<file path="src/rtl/imem_program_loader_pkg.sv">
// ----------------------------------------------------------------------------
// imem_program_loader_pkg
//   Shared definitions for the instruction-memory program loader:
//   loader FSM state encoding, default memory geometry and the logic
//   levels used to drive the core reset.
// ----------------------------------------------------------------------------
package imem_program_loader_pkg;

    localparam int IMEM_ADDR_WIDTH = 10;
    localparam int INSTR_WIDTH     = 32;

    localparam logic HIGH = 1'b1;
    localparam logic LOW  = 1'b0;

    typedef enum logic [2:0] {
        L_IDLE,
        L_LOAD,
        L_WFLUSH,
        L_VERIFY,
        L_DONE,
        L_ERROR
    } loader_state_e;

endpackage : imem_program_loader_pkg

</file>
<file path="src/rtl/imem_checksum.sv">
// ----------------------------------------------------------------------------
// imem_checksum
//   Modular (wrap-around) accumulator. The sum wraps modulo 2**WIDTH.
//
// Ports:
//   clk   in   system clock
//   rst   in   synchronous active-low reset, clears the sum
//   clr   in   synchronous clear, takes priority over en
//   en    in   add din into the sum this cycle
//   din   in   value to accumulate
//   sum   out  registered running sum
// ----------------------------------------------------------------------------
module imem_checksum
    import imem_program_loader_pkg::*;
#(
    parameter int WIDTH = INSTR_WIDTH
) (
    input  logic             clk,
    input  logic             rst,
    input  logic             clr,
    input  logic             en,
    input  logic [WIDTH-1:0] din,
    output logic [WIDTH-1:0] sum
);

    logic [WIDTH-1:0] sum_q;
    logic [WIDTH-1:0] sum_d;

    always_comb begin
        sum_d = sum_q;
        if (clr) begin
            sum_d = '0;
        end else if (en) begin
            sum_d = sum_q + din;
        end
    end

    always_ff @(posedge clk) begin
        if (!rst) begin
            sum_q <= '0;
        end else begin
            sum_q <= sum_d;
        end
    end

    assign sum = sum_q;

endmodule : imem_checksum

</file>
<file path="src/rtl/imem_program_loader.sv">
// ----------------------------------------------------------------------------
// imem_program_loader
//   Loads a program into the instruction memory from a valid/ready word
//   stream, reads every written word back, and compares a checksum of the
//   written words against a checksum of the read-back words. The CPU core
//   is held in reset until the program verifies.
//
// Ports:
//   clk           in   system clock, all logic on posedge
//   rst           in   synchronous active-low reset
//   start         in   single-cycle load request
//   num_words     in   program length, sampled when start is taken
//   s_valid       in   stream word valid
//   s_data        in   stream instruction word
//   s_ready       out  loader accepts a word this cycle
//   im_we         out  instruction-memory write enable
//   im_re         out  instruction-memory read enable
//   im_addr       out  word address shared by write and read
//   im_wdata      out  write data
//   im_rdata      in   read data, valid one cycle after im_re
//   cpu_rst       out  active-high core reset
//   busy          out  load or verify in progress
//   done          out  program loaded and verified
//   error         out  bad length or checksum mismatch
//   words_loaded  out  words accepted in the current load
// ----------------------------------------------------------------------------
module imem_program_loader #(
    parameter int INSTR_WIDTH = 32,
    parameter int ADDR_WIDTH  = 10,
    parameter int MAX_WORDS   = 1024
) (
    input  logic                   clk,
    input  logic                   rst,
    input  logic                   start,
    input  logic [ADDR_WIDTH:0]    num_words,
    input  logic                   s_valid,
    input  logic [INSTR_WIDTH-1:0] s_data,
    output logic                   s_ready,
    output logic                   im_we,
    output logic                   im_re,
    output logic [ADDR_WIDTH-1:0]  im_addr,
    output logic [INSTR_WIDTH-1:0] im_wdata,
    input  logic [INSTR_WIDTH-1:0] im_rdata,
    output logic                   cpu_rst,
    output logic                   busy,
    output logic                   done,
    output logic                   error,
    output logic [ADDR_WIDTH:0]    words_loaded
);

    import imem_program_loader_pkg::*;

    localparam int CW = ADDR_WIDTH + 1;

    loader_state_e          state_q,    state_d;
    logic [CW-1:0]          n_q,        n_d;
    // The accepted-word count doubles as the write index: both advance on
    // every transfer and start at zero.
    logic [CW-1:0]          cnt_q,      cnt_d;
    logic [CW-1:0]          rd_idx_q,   rd_idx_d;
    logic                   s_ready_q,  s_ready_d;
    logic                   im_we_q,    im_we_d;
    logic                   im_re_q,    im_re_d;
    logic                   re_d1_q,    re_d1_d;
    logic [ADDR_WIDTH-1:0]  im_addr_q,  im_addr_d;
    logic [INSTR_WIDTH-1:0] im_wdata_q, im_wdata_d;
    logic                   cpu_rst_q,  cpu_rst_d;
    logic                   busy_q,     busy_d;
    logic                   done_q,     done_d;
    logic                   error_q,    error_d;

    logic                   len_ok;
    logic                   xfer;
    logic                   sum_clr;
    logic [INSTR_WIDTH-1:0] wsum;
    logic [INSTR_WIDTH-1:0] rsum;
    logic [INSTR_WIDTH-1:0] rsum_final;

    assign len_ok = (num_words != '0) && (num_words <= CW'(MAX_WORDS));
    // s_ready is only ever high in LOAD, so this is the LOAD handshake.
    assign xfer   = s_valid && s_ready_q;

    // The last read word arrives in the cycle the comparison is made, so it
    // is folded into the read sum here rather than waiting another cycle.
    assign rsum_final = rsum + im_rdata;

    // NOTE: every signal written in this block gets a default first, so no
    // path leaves one unassigned and no latch is inferred.
    always_comb begin
        state_d    = state_q;
        n_d        = n_q;
        cnt_d      = cnt_q;
        rd_idx_d   = rd_idx_q;
        s_ready_d  = s_ready_q;
        im_we_d    = 1'b0;
        im_re_d    = 1'b0;
        re_d1_d    = im_re_q;
        im_addr_d  = im_addr_q;
        im_wdata_d = im_wdata_q;
        sum_clr    = 1'b0;

        unique case (state_q)
            L_IDLE, L_DONE, L_ERROR: begin
                if (start) begin
                    if (len_ok) begin
                        state_d   = L_LOAD;
                        n_d       = num_words;
                        cnt_d     = '0;
                        rd_idx_d  = '0;
                        s_ready_d = 1'b1;
                        sum_clr   = 1'b1;
                    end else begin
                        state_d   = L_ERROR;
                    end
                end
            end

            L_LOAD: begin
                if (xfer) begin
                    im_we_d    = 1'b1;
                    im_addr_d  = cnt_q[ADDR_WIDTH-1:0];
                    im_wdata_d = s_data;
                    cnt_d      = cnt_q + CW'(1);
                    if (cnt_q + CW'(1) == n_q) begin
                        s_ready_d = 1'b0;
                        state_d   = L_WFLUSH;
                    end
                end
            end

            // The final write is on the bus during this cycle; the first
            // read is scheduled for the next one so they never overlap.
            L_WFLUSH: begin
                state_d   = L_VERIFY;
                rd_idx_d  = '0;
                im_re_d   = 1'b1;
                im_addr_d = '0;
            end

            L_VERIFY: begin
                if (im_re_q) begin
                    if (rd_idx_q != n_q - CW'(1)) begin
                        im_re_d   = 1'b1;
                        rd_idx_d  = rd_idx_q + CW'(1);
                        im_addr_d = rd_idx_d[ADDR_WIDTH-1:0];
                    end
                end else begin
                    state_d = (rsum_final == wsum) ? L_DONE : L_ERROR;
                end
            end

            default: begin
                state_d = L_IDLE;
            end
        endcase

        busy_d  = (state_d inside {L_LOAD, L_WFLUSH, L_VERIFY});
        done_d  = (state_d == L_DONE);
        error_d = (state_d == L_ERROR);
        // The core leaves reset one cycle after DONE is entered, and goes
        // back into reset on the same edge that leaves DONE.
        cpu_rst_d = (state_q == L_DONE && state_d == L_DONE) ? LOW : HIGH;
    end

    // NOTE: sequential state uses non-blocking assignments so every
    // register samples the pre-edge values, independent of block order.
    always_ff @(posedge clk) begin
        if (!rst) begin
            state_q    <= L_IDLE;
            n_q        <= '0;
            cnt_q      <= '0;
            rd_idx_q   <= '0;
            s_ready_q  <= 1'b0;
            im_we_q    <= 1'b0;
            im_re_q    <= 1'b0;
            re_d1_q    <= 1'b0;
            im_addr_q  <= '0;
            im_wdata_q <= '0;
            cpu_rst_q  <= HIGH;
            busy_q     <= 1'b0;
            done_q     <= 1'b0;
            error_q    <= 1'b0;
        end else begin
            state_q    <= state_d;
            n_q        <= n_d;
            cnt_q      <= cnt_d;
            rd_idx_q   <= rd_idx_d;
            s_ready_q  <= s_ready_d;
            im_we_q    <= im_we_d;
            im_re_q    <= im_re_d;
            re_d1_q    <= re_d1_d;
            im_addr_q  <= im_addr_d;
            im_wdata_q <= im_wdata_d;
            cpu_rst_q  <= cpu_rst_d;
            busy_q     <= busy_d;
            done_q     <= done_d;
            error_q    <= error_d;
        end
    end

    imem_checksum #(.WIDTH(INSTR_WIDTH)) u_wsum (
        .clk (clk),
        .rst (rst),
        .clr (sum_clr),
        .en  (xfer),
        .din (s_data),
        .sum (wsum)
    );

    // Read data is valid the cycle after each im_re, hence the delayed enable.
    imem_checksum #(.WIDTH(INSTR_WIDTH)) u_rsum (
        .clk (clk),
        .rst (rst),
        .clr (sum_clr),
        .en  (re_d1_q),
        .din (im_rdata),
        .sum (rsum)
    );

    assign s_ready      = s_ready_q;
    assign im_we        = im_we_q;
    assign im_re        = im_re_q;
    assign im_addr      = im_addr_q;
    assign im_wdata     = im_wdata_q;
    assign cpu_rst      = cpu_rst_q;
    assign busy         = busy_q;
    assign done         = done_q;
    assign error        = error_q;
    assign words_loaded = cnt_q;

endmodule : imem_program_loader

</file>
<file path="config.mk">
export PLATFORM = asap7
export DESIGN_NAME = imem_program_loader
export DESIGN_NICKNAME = d
export VERILOG_FILES = /design/src/rtl/imem_program_loader_pkg.sv /design/src/rtl/imem_checksum.sv /design/src/rtl/imem_program_loader.sv
export SDC_FILE = /design/constraint.sdc
export NUM_CORES = 1
export LEC_CHECK = 0
export BUFFER_PORTS_ARGS = -buffer_cell BUFx4_ASAP7_75t_R
export CAP_MARGIN = 15
export CORE_MARGIN = 3
export CORE_UTILIZATION = 40
export CORNER = TC
export CTS_CLUSTER_SIZE = 25
export DETAILED_ROUTE_END_ITERATION = 10
export SYNTH_ARGS = -nofsm -noshare
export SYNTH_HDL_FRONTEND = slang
export SYNTH_SLANG_ARGS = --single-unit
</file>
<file path="constraint.sdc">
# times in ps, capacitances in fF
create_clock -name clk -period 1060 [get_ports clk]
set_clock_uncertainty 20 [all_clocks]
set_input_delay 159 -clock clk [delete_from_list [all_inputs] [get_ports clk]]
set_output_delay 159 -clock clk [all_outputs]
set_load 1 [all_outputs]
</file>
==> summary.txt, run 1 <==
Logic synthesis
  – Cell Area, Synth: 183 µm²
  – Sequential-to-total area share from yosys stat: between 20% and 30%
  – Adder-cell share of the synthesized area: approximately 2.4%
  – Compound-Gate Fraction of Synth Area: 24.1%
  – Mapped Nets: ~1600
  – Xor/xnor share of the synthesized area: 14.2%
  – YS warnings: 1
  – Largest family of logic cells by synthesized area: simple AND/OR/NAND/NOR gates
  – Synth cell types: 38
  – Simple-Gate Fraction of Synth Area: approximately 29%
  – Syn avg cell area: 0.119 µm²
  – Post-Synthesis Cells: 1544
  – Post-synthesis register bit count: 150

Power
  – Net Sw Power: 137 µW
  – Clock share of power: approximately 47%
  – Worst vdd ir: 1.47 mV
  – Pleak: roughly 0.21 µW
  – Logic pwr share: 16.9%
  – Switching power share of the total: 27.5%
  – Internal Power: 362 µW
  – PwrDens: about 2400 nW/µm²
  – Share of power burned in registers: ~36%

Timing
  – RSZ-0062 raised after global routing: false
  – Max Fclk: 1540 MHz
  – Fin crit share: 61.4%
  – Setup TNS: 0 ps
  – Final slew viol count: 0
  – Slew Limit Headroom: 22.5%
  – Final hold vios: 0
  – Minimum clock period: around 650 ps
  – Final setup fails: 0
  – Slew @ Worst Pin: 248 ps

Worst setup path
  – Critical Path RT: ~1100 ps
  – CP Launch Type: input pin
  – Slowest stage cell, crit path: OR5x1
  – CP Capture Type: register
  – Sum of buffers and inverters on the critical path: 2
  – Data arrival, critical path: 691 ps
  – Setup CP Type: input pin to register
  – Peak fanout along the critical path: 4
  – Cell chain of the critical path: BUFx4 > AND2x2 > FAx1 > NOR2x1 > OA21x2 > MAJx2 > FAx1 > INVx1 > MAJx2 > MAJx2 > AO32x1 > OA21x2 > OA31x2 > OA211x2 > OA31x2 > OA21x2 > OR5x1 > OAI21x1
  – Delay-heaviest family, CP: compound AO/OA/AOI/OAI gates
  – R2r worst-path depth: 18
  – R2R Setup Slk: about 430 ps
  – Total number of cells along the worst setup path: 18
  – CP peak stage delay: between 50 and 60 ps

Clocking
  – CTS Sinks: 150
  – Clock transition at path regs: 15 ps
  – Root Driver: BUFx8
  – CTS tree: built
  – Worst skew pair latency: 86 ps
  – Postcts setup bufs: 0
  – Num CTS Buffers: 17
  – CTS resizes: 0
  – # hold bufs at CTS: 0
  – Clk buf depth: 2
  – CTS H-tree lvls: 4

Route
  – Routed Antenna Nets: 0
  – Vias/cell: around 7.7
  – Number of remaining DRC errors: 0
  – Iteration-0 DRC count of the detailed router: roughly 330
  – WL per Instance: 2.53 µm
  – Drt total wl: 4.60 mm
  – Via count: between 10000 and 15000
  – Initial DRT Pass Iterations: 4

Place
  – Port Buf Inserts: 138
  – Gp weighted congestion: between 0.5 and 0.6
  – Detailed Place HPWL: about 3.6 mm

Finish
  – Fin util: 46.1%
  – Ant. Diodes: 0
  – Filler cells: 2367
  – Area Growth Syn to Fin: 13.1%
  – Fin nets: 1729
  – Share of cells above drive strength 1: 43.6%

Status
  – Status: complete, no violations

Global route
  – Vias in the first global route: 12600
  – GRT overflow: 0
  – First-pass GRT wire length: 6.85 mm
  – Largest net degree at the start of global routing: 65
  – GRT Overall Usage: under 10%

Floorplan
  – IO Pins: 139
  – Die Width: 27.4 µm
  – Starting density of the core: 40.7%
  – Die area: 752 µm²
  – Row cnt: ~80
  – Core Area: 450 µm²
  – DIE HEIGHT: 27.4 µm

Min path
  – Worst Hold Class: register to register
  – Min-Delay Path Depth: 2

Job
  – Max cap viols: 0
-- synth_stat cells, drive strengths merged --
library cell,instances,area (µm²)
FA,4,0.816
AO221,20,2.92
BUF,62,4.52
AOI211,10,1.75
OAI21,40,4.67
AND2,123,10.8
AO31,3,0.700
OA222,1,0.175
OR4,23,2.35
INV,185,8.09
AO22,18,2.39
AO222,2,0.350
AND3,113,9.89
AO211,3,0.700
OA211,92,10.7
NOR2,35,3.06
AOI221,2,0.408
XOR2,39,6.25
XNOR2,123,19.8
NAND2,109,9.54
AND5,3,0.350
OA21,61,6.23
DFFHQN,150,43.7
OA22,2,0.292
AOI21,28,3.27
AO21,77,6.74
AOI22,3,0.437
OR5,13,1.52
AND4,23,2.35
MAJ,28,3.67
NAND3,3,0.481
OR3,61,5.34
OA31,8,1.75
OR2,63,5.51
AO32,6,0.700
NOR3,8,1.28
-- final timing paths --
kind                       from             end
setup / recovery      s_data[0]  u_wsum.sum[29]
hold / removal       im_addr[9]      im_addr[9]
hold reg to reg      im_addr[9]      im_addr[9]
setup reg to reg  u_wsum.sum[0]  u_wsum.sum[29]
-- per-stage QoR --
step           setup slack (ps)  power, µW  hold slack (ps)  instances  instance area (µm²)
6_report                    409        499             45.6       1815                  207
5_1_grt                     397        512             46.7       1815                  207
4_1_cts                     414        503             45.6       1815                  207
3_5_place_dp                327        269             44.8       1783                  198
3_3_place_gp                331        269             45.3       1783                  198
2_1_floorplan               382        248             43.6       1544                  183
-- cell type report --
| class | instances | area, µm² | share of cell area, % |
|---|---|---|---|
| Clock buffer | 20 | 6.62 | 3.19 |
| Clock inverter | 12 | 2.61 | 1.26 |
| Inverter | 185 | 8.09 | 3.90 |
| Multi-Input combinational cell | 1147 | 127 | 61.3 |
| Sequential cell | 150 | 43.7 | 21.1 |
| Tap cell | 156 | 4.55 | 2.19 |
| Timing Repair Buffer | 145 | 14.7 | 7.09 |
-- worst reg2reg max path, stage by stage (launching register included) --
cell      delay (ps)
DFFHQNx1          67
INVx1             18
AND2x2            24
FAx1              39
NOR2x1            23
OA21x2            29
MAJx2             29
FAx1              30
INVx1             17
MAJx2             30
MAJx2             31
AO32x1            42
OA21x2            25
OA31x2            31
OA211x2           41
OA31x2            30
OA21x2            28
OR5x1             51
OAI21x1           10
-- metal layers --
layer  up-vias  global-route usage, %  wire [µm]
M3         627                   13.6       2130
M4         110                   2.80        428
M6           0                      0          0
M2        7791                   15.9       1870
M7           -                      0          0
M5           0                   2.50        177
M1        5519                      -          -
-- cell usage in the layout (no fill, tap or decap), types with 4 or more instances in the layout --
cell type     netlist  layout
MAJx2              28      28
NOR3x1              8       8
AO221x1            20      20
OR2x2              63      63
BUFx16f             0      16
DFFHQNx1          150     150
OAI21x1            40      40
XNOR2x2           120     120
AND4x1             23      23
OA31x2              8       8
AOI211x1           10      10
AO22x1             16      16
AOI21x1            28      28
OR3x1              61      61
OA21x2             61      61
AND3x1            113     113
AND2x2            123     123
OR5x1              13      13
AO21x1             77      77
INVx1             185     185
BUFx4               0     138
NOR2x1             35      35
BUFx3               0       7
FAx1                4       4
NAND2x1           109     109
AO32x1              6       6
CKINVDCx5p33        0       4
OR4x1              23      23
OA211x2            92      92
XOR2x2             39      39
-- sequential cells by signal (all words and copies together), names as in the netlist --
| signal | count |
|---|---|
| n_q | 11 |
| im_we | 1 |
| im_re | 1 |
| re_d1_q | 1 |
| busy | 1 |
| im_addr | 10 |
| words_loaded | 11 |
| im_wdata | 32 |
| state_q | 3 |
| rd_idx_q | 11 |
| done | 1 |
| cpu_rst | 1 |
| s_ready | 1 |
| u_rsum.sum | 32 |
| error | 1 |
| u_wsum.sum | 32 |
-- power groups by stage --
stage                     clock network (µW)  registers (µW)  logic, µW
final                                    235             180       84.1
after global routing                     244             180       88.2
after CTS                                238             180       84.4
after detailed placement                   0             185       84.0
after global placement                     0             185       83.7
after floorplan                            0             183       65.6
-- cells by family (layout without fill, tap and decap cells) --
kind of cell	after synthesis	in the layout
AOI/OAI and AO/OA	376	376
xor gates and xnor gates	162	162
adders and majority gates	32	32
buffers and inverters	247	362
DFF	150	150
and+or+nand+nor	577	577
Power figures use the tool's default switching activity.
==> inputs of run 2 (changes only) <==
--- a/config.mk
+++ b/config.mk
@@ -5,6 +5,7 @@
 export SDC_FILE = /design/constraint.sdc
 export NUM_CORES = 1
 export LEC_CHECK = 0
+export ABC_AREA = 1
 export BUFFER_PORTS_ARGS = -buffer_cell BUFx4_ASAP7_75t_R
 export CAP_MARGIN = 15
 export CORE_MARGIN = 3
==> constraint.sdc (replaced) <==
# times in ps, capacitances in fF
create_clock -name clk -period 590 [get_ports clk]
set_clock_uncertainty 20 [all_clocks]
set_input_delay 88.5 -clock clk [delete_from_list [all_inputs] [get_ports clk]]
set_output_delay 88.5 -clock clk [all_outputs]
set_load 1 [all_outputs]
==> run 2 against run 1 <==
Critical path depth is 1 higher. First-iteration DRC count decreased by 58%. Worst setup slack worse by 340 ps. Routed wire length up 13%. Flip-flop and latch count did not move. Die area rose by 11%. Worst hold slack got worse by 30 ps. Final cell count grew 17%. Sequential share of layout area down 2.4 points. Register-to-register slack worse by 360 ps. Clock power increased by 65%. Largest cell class unchanged.
==> summary.txt, run 2 <==
Global route
  – Largest net degree at the start of global routing: 71 (+9.2%)
  – GRT Overall Usage: 7.52% (+0.36 points)
  – Vias in the first global route: 14000 (+11%)
  – GRT overflow: 0 (unchanged)
  – First-pass GRT wire length: 7.83 mm (+14%)

Clocking
  – Clk buf depth: 2 (unchanged)
  – Root Driver: BUFx8
  – Postcts setup bufs: 0 (unchanged)
  – CTS H-tree lvls: 4 (unchanged)
  – CTS tree: built
  – Worst skew pair latency: 87 ps (about the same)
  – Num CTS Buffers: 17 (unchanged)
  – Clock transition at path regs: 13 ps (about the same)
  – CTS resizes: 0 (unchanged)
  – CTS Sinks: 150 (unchanged)
  – # hold bufs at CTS: 0 (unchanged)

Floorplan
  – IO Pins: 139 (unchanged)
  – DIE HEIGHT: 28.9 µm (+5.4%)
  – Row cnt: 83 (+6.4%)
  – Die area: 835 µm² (+11%)
  – Starting density of the core: 40.9% (+0.20 points)
  – Die Width: 28.9 µm (+5.4%)
  – Core Area: 512 µm² (+14%)

Place
  – Detailed Place HPWL: 4.32 mm (+21%)
  – Gp weighted congestion: 0.580 (+0.85%)
  – Placed Cells: 2085 (+17%)
  – Port Buf Inserts: 138 (unchanged)

Timing
  – Slew @ Worst Pin: 202 ps (-46.3 ps)
  – Slew Limit Headroom: 37.0% (+14 points)
  – Minimum clock period: 516 ps
  – Final slew viol count: 0 (unchanged)
  – Setup TNS: 0 ps (unchanged)
  – RSZ-0062 raised after global routing: false
  – Fin crit share: between 80% and 90%
  – Final setup fails: 0 (unchanged)
  – Final hold vios: 0 (unchanged)
  – Max Fclk: slightly below 2000 MHz

Route
  – Number of remaining DRC errors: 0 (unchanged)
  – Initial DRT Pass Iterations: 4 (unchanged)
  – Iteration-0 DRC count of the detailed router: 138 (-58%)
  – Vias/cell: 7.26 (-6.1%)
  – Via count: 15400 (+9.4%)
  – Routed Antenna Nets: 0 (unchanged)
  – Drt total wl: 5.22 mm (+13%)
  – WL per Instance: 2.47 µm (-2.7%)

Logic synthesis
  – Asr flop ratio synth: 0% (unchanged)
  – Commonest cells post-synth: INVx1, NAND2x1, NOR2x1
  – Synth area leaders: DFFHQNx1, AOI21x1, NAND2x1, XOR2x2, NOR2x1
  – Count leader, synth: INVx1
  – Post-synthesis register bit count: 150 (unchanged)
  – Mapped Nets: 1900 (+17%)
  – Synth cell types: 37 (-2.6%)
  – YS warnings: 1 (unchanged)
  – Post-Synthesis Cells: 1817 (+18%)
  – Area share of the largest cell type after synthesis: 20.9% (-3.0 points)
  – Sequential-to-total area share from yosys stat: 20.9% (-3.0 points)
  – Top FF cell, synth: DFFHQNx1
  – Yosys top cell by area: DFFHQNx1
  – Cell Area, Synth: 210 µm² (+14%)
  – Syn avg cell area: 0.115 µm² (-2.9%)

Finish
  – Filler cells: 2720 (+15%)
  – Multi-input gate area: 150 µm² (+18%)
  – Register area: 43.7 µm² (unchanged)
  – Fin cells: 2115 (+17%)
  – Fin util: 45.6% (-0.42 points)
  – Ant. Diodes: 0 (unchanged)
  – Most frequent cells in the layout: INVx1, NAND2x1, NOR2x1
  – Share of cells above drive strength 1: 34.5% (-9.1 points)
  – Area Growth Syn to Fin: 11.5%
  – Commonest non-fill, non-tap cell in the layout: INVx1
  – Fin nets: 2021 (+17%)

Worst setup path
  – CP Capture Type: register
  – Data arrival, critical path: 562 ps (-130 ps)
  – CP Launch Type: register
  – Critical Path RT: 636 ps (-465 ps)
  – Peak fanout along the critical path: 4 (unchanged)
  – Setup CP Type: register to register

Job
  – Max cap viols: 0 (unchanged)

Power
  – PwrDens: 3870 nW/µm² (+61%)
  – Worst vdd ir: 1.86 mV (+27%)
  – Tot Pwr: 905 µW (+81%)
  – Pleak: 0.224 µW (+7.4%)

Status
  – Status: complete, no violations

Min path
  – Worst Hold Class: input pin to register
## run 2: cell count changes in the layout (fill, tap and decap cells not counted), sizes merged, moves of 34 or more
cell / previous run / this run
AND2: 123 / 89
XOR2: 39 / 105
OR3: 61 / 22
AOI21: 28 / 175
OA211: 92 / 48
NAND2: 109 / 208
OAI21: 40 / 130
NOR2: 35 / 198
XNOR2: 123 / 63
OR2: 63 / 1
INV: 191 / 266
AND3: 113 / 26
OA21: 61 / 143
## run 2: area by class of cell
| cell class | count | share of cell area (%) |
|---|---|---|
| sequential | 150 | 18.7 |
| tap | 166 | 2.07 |
| clock inverter | 6 | 0.449 |
| inverter | 262 | 5.01 |
| timing repair buffer | 150 | 6.53 |
| clock buffer | 24 | 2.83 |
| multi-input combinational | 1357 | 64.4 |
## run 2: path summary, 6_finish.rpt
path,from,end,slack [ps],cells past startpoint
min,s_data[0],im_wdata[0],15,2
max,u_wsum.sum[0],u_wsum.sum[29],74,19
min reg2reg,im_addr[3],im_addr[3],43,3
max reg2reg,u_wsum.sum[0],u_wsum.sum[29],74,19
## run 2: metrics by stage
stage / worst slack [ps] / cell area, µm² / hold slack [ps]
6_report: 74.0 / 234 / 15.1
5_1_grt: 49.6 / 234 / 10.8
4_1_cts: 71.1 / 234 / 9.07
3_5_place_dp: 17.4 / 226 / 43.9
3_3_place_gp: 17.7 / 226 / 43.6
2_1_floorplan: 69.5 / 210 / 39.9
## run 2: power by group
| part | internal, µW | switching, µW | leakage [µW] |
|---|---|---|---|
| sequential | 314 | 7.76 | 0.0330 |
| combinational | 93.0 | 102 | 0.180 |
| clock | 242 | 146 | 0.0111 |
| total | 649 | 255 | 0.224 |
## run 2: layer usage
layer | routed length [µm] | global-route usage [%] | vias to the layer above
M1 | - | - | 6150
M2 | 2140 | 17.1 | 8451
M3 | 2460 | 14.6 | 619
M4 | 411 | 2.52 | 141
M5 | 210 | 2.22 | 2
M6 | 0 | 0 | 0
M7 | 0 | 0 | -
## run 2: critical path: stages (launching register included)
cell	delay (ps)
DFFHQNx1	70
NOR2x1	25
FAx1	24
INVx1	26
AOI22x1	18
AO22x1	28
INVx1	14
FAx1	32
NOR2x1	20
OA21x2	29
AND3x1	18
NOR2x1	15
OAI21x1	20
NAND2x1	23
AOI21x1	17
OAI21x1	22
OAI21x1	18
AOI21x1	15
XOR2x2	29
AOI21x1	12
## run 2: kinds of logic (layout without fill, tap and decap cells)
kind of cell,after synthesis,count (layout),synth area share (%)
AO/OA/AOI/OAI,593,593,31.3
XOR/XNOR,168,168,12.9
adder cells (fa/ha/maj),5,5,0.452
buffers and inverters,310,442,7.35
flip-flops,150,150,20.9
AND/OR/NAND/NOR,591,591,27.1
